## src/rtl/tt_stim_sig_harness.sv

```systemverilog
// LFSR-stimulus / MISR-signature self-test harness for a Tiny Tapeout user design.
// Optional freeze input is built in when TT_STIM_PAUSE_EN is defined.
module tt_stim_sig_harness #(
   parameter int              IN_W      = 8,
   parameter int              OUT_W     = 8,
   parameter int              N_VEC     = 256,
   parameter int              SETTLE    = 2,
   parameter logic [IN_W-1:0]  SEED      = 8'hA5,
   parameter logic [IN_W-1:0]  LFSR_TAPS = 8'hB8,
   parameter logic [OUT_W-1:0] MISR_TAPS = 8'h1D
) (
   input  logic             clk,
   input  logic             rst,
   input  logic             start,
`ifdef TT_STIM_PAUSE_EN
   input  logic             pause,
`endif
   input  logic [OUT_W-1:0] expected_sig,
   input  logic [OUT_W-1:0] dut_out,
   output logic [IN_W-1:0]  stim_out,
   output logic             stim_valid,
   output logic             busy,
   output logic             done,
   output logic             pass,
   output logic [OUT_W-1:0] signature,
   output logic [15:0]      vec_idx
);

   typedef enum logic [1:0] {
      S_IDLE   = 2'd0,
      S_DRIVE  = 2'd1,
      S_SAMPLE = 2'd2,
      S_DONE   = 2'd3
   } state_t;

   localparam logic [15:0] LAST_IDX    = 16'(N_VEC - 1);
   localparam logic [15:0] SETTLE_LAST = 16'(SETTLE - 1);

   function automatic logic [IN_W-1:0] lfsr_step(input logic [IN_W-1:0] l);
      return {1'b0, l[IN_W-1:1]} ^ (l[0] ? LFSR_TAPS : '0);
   endfunction

   function automatic logic [OUT_W-1:0] misr_step(input logic [OUT_W-1:0] s,
                                                  input logic [OUT_W-1:0] d);
      return {s[OUT_W-2:0], 1'b0} ^ (s[OUT_W-1] ? MISR_TAPS : '0) ^ d;
   endfunction

   state_t           state_r, state_n;
   logic [IN_W-1:0]  lfsr_r, lfsr_n;
   logic [IN_W-1:0]  stim_r, stim_n;
   logic [OUT_W-1:0] sig_r, sig_n;
   logic [15:0]      idx_r, idx_n;
   logic [15:0]      cnt_r, cnt_n;
   logic             valid_r, valid_n;
   logic             busy_r, busy_n;
   logic             done_r, done_n;
   logic             paused_s;

`ifdef TT_STIM_PAUSE_EN
   assign paused_s = pause;
`else
   assign paused_s = 1'b0;
`endif

   // Next-state and next-datapath decode for the run sequencer.
   always_comb begin
      state_n = state_r;
      lfsr_n  = lfsr_r;
      stim_n  = stim_r;
      sig_n   = sig_r;
      idx_n   = idx_r;
      cnt_n   = cnt_r;
      valid_n = valid_r;
      busy_n  = busy_r;
      done_n  = done_r;
      case (state_r)
         S_IDLE, S_DONE: begin
            if (start) begin
               state_n = S_DRIVE;
               lfsr_n  = SEED;
               stim_n  = SEED;
               sig_n   = '0;
               idx_n   = 16'd0;
               cnt_n   = 16'd0;
               valid_n = 1'b1;
               busy_n  = 1'b1;
               done_n  = 1'b0;
            end else begin
               state_n = state_r;
            end
         end
         S_DRIVE: begin
            if (paused_s) begin
               state_n = S_DRIVE;
            end else if (cnt_r == SETTLE_LAST) begin
               state_n = S_SAMPLE;
               cnt_n   = 16'd0;
            end else begin
               cnt_n = cnt_r + 16'd1;
            end
         end
         S_SAMPLE: begin
            if (paused_s) begin
               state_n = S_SAMPLE;
            end else begin
               sig_n  = misr_step(sig_r, dut_out);
               lfsr_n = lfsr_step(lfsr_r);
               if (idx_r == LAST_IDX) begin
                  state_n = S_DONE;
                  valid_n = 1'b0;
                  busy_n  = 1'b0;
                  done_n  = 1'b1;
               end else begin
                  state_n = S_DRIVE;
                  stim_n  = lfsr_step(lfsr_r);
                  idx_n   = idx_r + 16'd1;
               end
            end
         end
         default: begin
            state_n = S_IDLE;
         end
      endcase
   end

   // State and datapath registers.
   always_ff @(posedge clk or posedge rst) begin
      if (rst) begin
         state_r <= S_IDLE;
         lfsr_r  <= SEED;
         stim_r  <= '0;
         sig_r   <= '0;
         idx_r   <= 16'd0;
         cnt_r   <= 16'd0;
         valid_r <= 1'b0;
         busy_r  <= 1'b0;
         done_r  <= 1'b0;
      end else begin
         state_r <= state_n;
         lfsr_r  <= lfsr_n;
         stim_r  <= stim_n;
         sig_r   <= sig_n;
         idx_r   <= idx_n;
         cnt_r   <= cnt_n;
         valid_r <= valid_n;
         busy_r  <= busy_n;
         done_r  <= done_n;
      end
   end

   assign stim_out   = stim_r;
   assign stim_valid = valid_r;
   assign busy       = busy_r;
   assign done       = done_r;
   assign signature  = sig_r;
   assign vec_idx    = idx_r;
   // Live compare so a changed golden value is reflected without waiting a cycle.
   assign pass       = done_r && (sig_r == expected_sig);

endmodule

```

## config.mk

```make
export PLATFORM = asap7
export DESIGN_NAME = tt_stim_sig_harness
export DESIGN_NICKNAME = d
export VERILOG_FILES = /design/src/rtl/tt_stim_sig_harness.sv
export SDC_FILE = /design/constraint.sdc
export NUM_CORES = 1
export LEC_CHECK = 0
export ABC_AREA = 1
export BUFFER_PORTS_ARGS = -buffer_cell BUFx4_ASAP7_75t_R
export CAP_MARGIN = 25
export CORE_UTILIZATION = 30
export CORNER = BC
export DETAILED_ROUTE_END_ITERATION = 16
export SKIP_CTS_REPAIR_TIMING = 1
export SLEW_MARGIN = 15
export SYNTH_ARGS = -nofsm -noshare
export SYNTH_HDL_FRONTEND = slang
export SYNTH_SLANG_ARGS = --single-unit
```

## constraint.sdc

```tcl
# times in ps, capacitances in fF
create_clock -name clk -period 450 [get_ports clk]
set_input_delay 90 -clock clk [delete_from_list [all_inputs] [get_ports clk]]
set_output_delay 90 -clock clk [all_outputs]
set_load 5 [all_outputs]
```

* Word level (Yosys, flattened, before mapping) *
Cells that the tools add are included.

word-level totals
  flip-flop bits (word level) = 60
  output and inout port bits = 36
  word-level logic and storage cells = 56

operators by class
  $add $sub $neg = 2
  eq/ne operators = 10
  multiplexer cells = 23
  bitwise logic cells = 3
  reductions and logical operators = 10

operators with widths
  operator                                        count
  case mux 16 bit (2 select lines)                2
  two-way mux 16 bit                              3
  case mux 8 bit (2 select lines)                 3
  adder 16 x 1 -> 16 bit, second input constant   2
  two-way mux 8 bit                               4
  == test 16 x 1 -> 1 bit, second input constant  1
  == test 16 x 8 -> 1 bit, second input constant  1
  == test 8 bit                                   1
  != test 2 bit, second input constant            4
  bitwise XOR 7 x 8 -> 8 bit                      1
  bitwise XOR 8 x 5 -> 8 bit                      1
  bitwise XOR 8 bit                               1
  two-way mux 2 bit                               3
  case mux 2 bit (3 select lines)                 1
  AND reduction 2 bit                             3
  AND reduction 3 bit                             2
  two-way mux 5 bit                               1
  == test 2 bit, second input constant            2
  two-way mux 1 bit                               4
  case mux 1 bit (2 select lines)                 2
  nonzero test 2 bit                              2
  == test 2 x 1 -> 1 bit, second input constant   1
  zero test 2 bit                                 1
  OR reduction 2 bit                              1
  logical AND 1 bit                               1

* Longest topological paths before layout *
Gate-level depths: netlist of the first run.

  word-level depth = 4
  depth in mapped cells = 9
  mapped depth without buffers = 8

* Worst setup path before layout of the first run *
No wires, ideal clock.

  kind = in2out
  start point = in expected_sig[5]
  end point = out pass
  arrival time = 162.0 ps
  required time = 360.0 ps
  path slack = 198.0 ps
  cell stages on the path = 3
  cell sequence = XNOR2x2 -> OR4x1 -> NOR3x1

on the way
  longest elaborated chain between the ends = 2

ends and longest elaborated chain
  element            line  source
  from (decl)        18    input logic [OUT_W-1:0] expected_sig,
  == test 8 bit      158   assign pass = done_r && (sig_r == expected_sig);
  logical AND 1 bit  158
  to (decl)          24    output logic pass,

Every way passes these cells.

* Final worst setup path of the first run *
  start point = reg state_r[0]
  end point = reg lfsr_r[5]

on the way
  longest elaborated chain between the ends = 4

ends and longest elaborated chain
  element                                                               line  source
  from (decl)                                                           48    state_t state_r, state_n;
  from (signal assigned)                                                139   state_r <= state_n;
  == test 2 bit or zero test 2 bit (tied branches)                      76    case (state_r)
  OR reduction 2 bit                                                    76
  != test 2 bit (no source line) or nonzero test 2 bit (tied branches)  n/a
  AND reduction 2 bit (no source line)                                  n/a
  to (signal assigned)                                                  140   lfsr_r <= lfsr_n;
  to (decl)                                                             49    logic [IN_W-1:0] lfsr_r, lfsr_n;

Parallel ways exist; a longest one is shown, timed or not.
A chain may end at the register's enable or synchronous reset.

==> results of run 1 <==
-- logic make-up after synthesis --
kind of cell              share of synthesized area
buffers and inverters                        0.0880
other                                      0.000767
DFF                                           0.399
and+or+nand+nor                               0.262
xor gates and xnor gates                     0.0619
AOI/OAI and AO/OA                             0.188
-- path summary, 6_finish.rpt --
check	endpoint	cells past startpoint	from	slack (ps)
setup / recovery	lfsr_r[5]$_DFFE_PP1P_	7	state_r[0]$_DFFE_PP0P_	143
hold / removal	lfsr_r[7]$_DFFE_PP1P_	1	lfsr_r[7]$_DFFE_PP1P_	38
setup reg to reg	lfsr_r[5]$_DFFE_PP1P_	7	state_r[0]$_DFFE_PP0P_	143
hold reg to reg	lfsr_r[7]$_DFFE_PP1P_	1	lfsr_r[7]$_DFFE_PP1P_	38
max in group asynchronous	signature[2]$_DFFE_PP0P_	3	rst	291
min in group asynchronous	vec_idx[1]$_DFFE_PP0P_	2	rst	78
-- power by group through the flow --
stage	registers, uW	clock network, uW	logic [uW]
after CTS	145	193	21.0
after detailed placement	150	0	21.0
after global placement	150	0	20.8
after floorplan	150	0	13.1
final	145	190	21.1
after global routing	145	200	22.4
-- placed cells by master, fill, tap and decap left out, types with 8 or more instances in the layout --
master,count
XOR2x2,8
XNOR2x2,14
AND2x2,14
NOR3x1,8
DFFASRHQNx1,60
AO32x1,11
NAND2x1,53
OAI21x1,52
AO21x1,16
INVx1,62
OR2x2,9
AND3x1,11
NOR2x1,30
AOI21x1,9
TIEHIx1,60
BUFx4,63
-- flip-flops by register name, summed over array words and instances (netlist names) --
name       count
cnt_r         16
signature      8
state_r        2
busy           1
vec_idx       16
stim_out       8
done           1
lfsr_r         8
-- synthesized netlist by cell type --
cell / count
AND3x1: 11
NOR3x1: 8
XNOR2x2: 14
NAND2x2: 4
XOR2x2: 8
NOR3x2: 1
AND4x1: 3
OR2x2: 9
BUFx2: 8
NAND2x1: 53
AOI22x1: 1
TIEHIx1: 1
BUFx3: 5
INVx1: 63
AO21x1: 16
DFFASRHQNx1: 60
INVx3: 1
AND2x2: 14
INVx4: 1
OAI21x1: 52
NOR2x2: 6
OR4x1: 4
AO32x1: 11
OAI22x1: 2
BUFx4f: 3
OA21x2: 5
NOR2x1: 30
BUFx6f: 3
NAND3x1: 6
AOI21x1: 9
INVx2: 5
-- stage by stage --
stage,total power [uW],cells,hold WS (ps)
after floorplan,163,476,36.8
after global placement,170,613,38.7
after detailed placement,171,613,38.3
after CTS,359,629,38.4
after global routing,368,629,40.1
final,356,629,38.3
-- routing by layer --
metal / share of wire / wire (um) / GRT usage
M4: 0.055 / 62 / 0.0119
M7: 0 / 0 / 0
M2: 0.41 / 459 / 0.130
M3: 0.49 / 551 / 0.113
M6: 0 / 0 / 0
M5: 0.046 / 52 / 0.0226
-- final cells by class --
cell class,count,share of cell area
tap,100,0.0426
timing repair buffer,56,0.0830
tie,60,0.0383
clock inverter,3,0.00426
inverter,70,0.0470
sequential,60,0.332
clock buffer,13,0.0262
multi-input combinational,267,0.427
-- critical path: cells and delay by family, from the launching register on --
family,cells,cell delay [ps]
buffers and inverters,3,97
AO/OA/AOI/OAI,1,48
AND/OR/NAND/NOR,3,74
flip-flops,1,61
==> impl_metrics.json, run 1 <==
{
  "setup_tns_ps": 0,
  "tightest_slew_ps": 148,
  "power_frac_seq": 0.408,
  "antenna_cells": 0,
  "netlist.area_leader.share": 0.399,
  "coreArea_um2": 185,
  "netlist_top_cells_area": "DFFASRHQNx1 (40%), OAI21x1 (11%), NAND2x1 (8.1%)",
  "row_count": 50,
  "avgSynthCellArea_um2": 0.137,
  "hold_viol": 0,
  "wl_per_cell_um": 1.79,
  "dp_hpwl_um": 832,
  "power.switching_uw": 94.8,
  "place_congestion": 0.525,
  "synthCells": 417,
  "relSlewSlack": 0.539,
  "drc": 0,
  "status": "completed",
  "cts.path.max_buffers": 2,
  "grt_overflow": 0,
  "detail-route-antenna-nets": 0,
  "fillers": 920,
  "path_cells": "INVx2, NOR2x2, INVx2, AO21x1, BUFx3, AND2x2, NOR2x1",
  "syn2layout_area_growth_pct": 20.1,
  "worstPathArrival_ps": 341,
  "drv_slew": 0,
  "synth_cell_type_count": 31,
  "grt_max_degree": 40,
  "final_area_um2": 68.5,
  "cts.clk_slew.worst_paths_ps": 17,
  "die_y_um": 15.8,
  "pwr-share-clk": 0.533,
  "rsz0062_at_grt": "false",
  "grt_usage": 0.0567,
  "max_stage_delay_ps": 61,
  "finish.utilization": 0.370,
  "dpl_cell_area_um2": 66.4,
  "pre_cts_slack_ps": 148,
  "die_x_um": 15.8,
  "start_kind": "register",
  "yosysWarnings": 1,
  "clkLatencyLatePin_ps": 47,
  "intPower_uw": 262,
  "fmax_mhz": 3250,
  "tritoncts": "done",
  "cpMostUsedCell": "INVx2",
  "drive_gt1_frac": 0.267,
  "vias": 3868,
  "io_pins": 55,
  "period_share": 0.683,
  "yosysTopAreaCell": "DFFASRHQNx1",
  "powerDensity_nw_per_um2": 5200,
  "critPathCaptureType": "register",
  "ys_ff_latch": 60,
  "setup_viol": 0,
  "critPathKind": "register to register",
  "setup_ws_ps": 143,
  "ctsHtreeMaxLevel": 3,
  "fin_nets": 543,
  "regArea_um2": 22.7,
  "grt_pass1_vias": 3645,
  "finalWirelength_um": 1130,
  "cts_root_buf": "BUFx4",
  "cp.required_ps": 483,
  "ys_seq_area_frac": 0.399,
  "combPwrFrac": 0.059,
  "leakagePower_uw": 0.0431,
  "syn-cell-area_um2": 57.0,
  "clock_skew_ps": 3.35,
  "dr.pass1.iters": 4,
  "multiInputGateArea_um2": 29.2,
  "ir_drop_mv": 1.55,
  "numCtsBuffers": 9,
  "initialDrtViolationCount": 79,
  "min_path_type": "register to register",
  "swShare": 0.266,
  "initial_core_util": 0.308,
  "drt-vias-per-instance": 6.15,
  "maxCapViolCount": 0,
  "crit_path_max_fanout": 23,
  "slowest_stage": "DFFASRHQNx1",
  "port_buffers": 54,
  "period_minus_slack_ps": 307,
  "die-area_um2": 249,
  "grt_pass1_wl_um": 1790,
  "clock-sinks": 60
}
No activity file was read; power rests on OpenSTA's default activity.
==> run 2: changes to the inputs <==
==> constraint.sdc (replaced) <==
# times in ps, capacitances in fF
create_clock -name clk -period 280 [get_ports clk]
set_input_delay 56 -clock clk [delete_from_list [all_inputs] [get_ports clk]]
set_output_delay 56 -clock clk [all_outputs]
set_load 5 [all_outputs]
==> run 2 against run 1 <==
Power rose by 46%. Critical path depth fell by 3. Non-clock buffer count rose by 3. Via count up 0.18%. Flip-flop and latch count unchanged. Design area decreased by 0.11%. Combinational power increased by 62%. Clock skew down 0.27 ps. First-iteration DRC count rose by 1.3%. Utilization hardly changed. Critical endpoint is now pass. Highest routed layer unchanged.
==> impl_metrics.json, run 2 (synthesized netlist as in run 1, its figures left out) <==
{
  "cp.required_ps": 224,
  "min_path_cells": 3,
  "r2r_end": "lfsr_r[5]$_DFFE_PP1P_",
  "row_count": 50,
  "pre_cts_slack_ps": 45.6,
  "max_stage_delay_ps": 52,
  "critPathCaptureType": "primary output",
  "cts.path.max_buffers": 2,
  "clkLatencyLatePin_ps": 47,
  "die-area_um2": 249,
  "wl_per_cell_um": 1.73,
  "grt_pass1_vias": 3703,
  "tightest_slew_ps": 123,
  "tritoncts": "done",
  "grt_overflow": 0,
  "die_y_um": 15.8,
  "rsz0062_at_grt": "false",
  "slowest_stage": "DFFASRHQNx1",
  "wl_m2_um": 430,
  "worst_r2r_startpoint": "state_r[1]$_DFFE_PP0P_",
  "whs_endpoint": "signature[0]$_DFFE_PP0P_",
  "maxCapViolCount": 0,
  "coreArea_um2": 185,
  "relSlewSlack": 0.617,
  "grt_pass1_wl_um": 1770,
  "finalWirelength_um": 1090,
  "grt_usage": 0.0557,
  "critPathKind": "register to primary output",
  "drt-vias-per-instance": 6.13,
  "layout_common_cells": "BUFx4 (63), INVx1 (62), DFFASRHQNx1 (60), TIEHIx1 (60), NAND2x1 (53)",
  "drc": 0,
  "r2r_slack_ps": 41,
  "syn2layout_area_growth_pct": 20.0,
  "antenna_cells": 0,
  "hp-start": "dut_out[0]",
  "cts_root_buf": "BUFx4",
  "final_common_cell": "BUFx4",
  "rr_worst_depth": 6,
  "numCtsBuffers": 9,
  "ir_drop_mv": 2.16,
  "clock-sinks": 60,
  "ctsHtreeMaxLevel": 3,
  "min_path_type": "input port to register",
  "crit_path_max_fanout": 3,
  "placed_cells": 616,
  "stdcell_count": 632,
  "status": "completed",
  "leakagePower_uw": 0.0431,
  "fillers": 909,
  "vias": 3875,
  "start_kind": "register",
  "setup_tns_ps": 0,
  "crit_start": "signature[4]$_DFFE_PP0P_",
  "dp_hpwl_um": 826,
  "cts.clk_slew.worst_paths_ps": 18,
  "drive_gt1_frac": 0.271,
  "fmax_mhz": 4050,
  "period_minus_slack_ps": 247,
  "initial_core_util": 0.308,
  "setup_ws_ps": 32.8,
  "path_cells": "XNOR2x2, OR4x1, NOR3x1, BUFx4",
  "regArea_um2": 22.7,
  "grt_max_degree": 32,
  "worstPathArrival_ps": 191,
  "drv_slew": 0,
  "io_pins": 55,
  "setup_viol": 0,
  "clock_skew_ps": 3.07,
  "hold_viol": 0,
  "crit_buf_inv": 1,
  "final_area_um2": 68.4,
  "wl_m4_um": 60,
  "critPathTopFamily": "flip-flops",
  "fin_nets": 546,
  "die_x_um": 15.8,
  "holdWs_ps": 32.9,
  "port_buffers": 54,
  "place_congestion": 0.535,
  "powerDensity_nw_per_um2": 7590,
  "multiInputGateArea_um2": 29.2,
  "dr.pass1.iters": 4,
  "period_share": 0.883,
  "wl_m3_um": 550,
  "initialDrtViolationCount": 80,
  "detail-route-antenna-nets": 0,
  "dpl_cell_area_um2": 66.7
}
-- run 2: cell types whose count changed in the layout (fill, tap and decap cells not counted) --
cell / delta
INVx4: -1
BUFx12: -3
BUFx3: +2
BUFx6f: +1
INVx3: +3
BUFx8: +1
-- run 2: final cells by class --
class                   count  share of cell area
tie cells                  60              0.0384
flip-flops and latches     60               0.332
repair buffers             59              0.0878
clock buffers              11              0.0185
multi-input cells         267               0.427
inverters                  70              0.0471
well taps                 100              0.0426
clock inverters             5             0.00618
-- run 2: metal layers --
layer | track usage | vias to the layer above | share of wire
M1 | - | 1484 | -
M2 | 0.121 | 2180 | 0.39
M3 | 0.112 | 157 | 0.50
M4 | 0.0173 | 54 | 0.055
M5 | 0.0228 | 0 | 0.048
M6 | 0 | 0 | 0
M7 | 0 | - | 0
-- run 2: power by group --
group          leakage, uW  switching [uW]  internal (uW)
registers          0.00707               0            234
clock network      0.00130             132            119
logic               0.0348            19.1           15.0
-- run 2: worst reg2reg max path: cells and delay by family (launching register included) --
family                 cells  stage delay, ps
and+or+nand+nor            3              66
DFF                        1              61
buffers and inverters      2              59
AOI/OAI and AO/OA          1              42
-- run 2: worst max path at each step --
stage	to	slack, ps	cells past startpoint
after floorplan	lfsr_r[0]$_DFFE_PP1P_	62	1
after CTS	pass	31	4
final	pass	33	4
after detailed placement	lfsr_r[5]$_DFFE_PP1P_	46	6
after global placement	lfsr_r[5]$_DFFE_PP1P_	49	6
after global routing	pass	26	4
-- run 2: metrics by stage --
step | util | power, uW
after floorplan | - | 262
after global placement | 0.360 | 274
after detailed placement | 0.360 | 274
after CTS | 0.370 | 524
after global routing | 0.370 | 537
final | 0.370 | 520
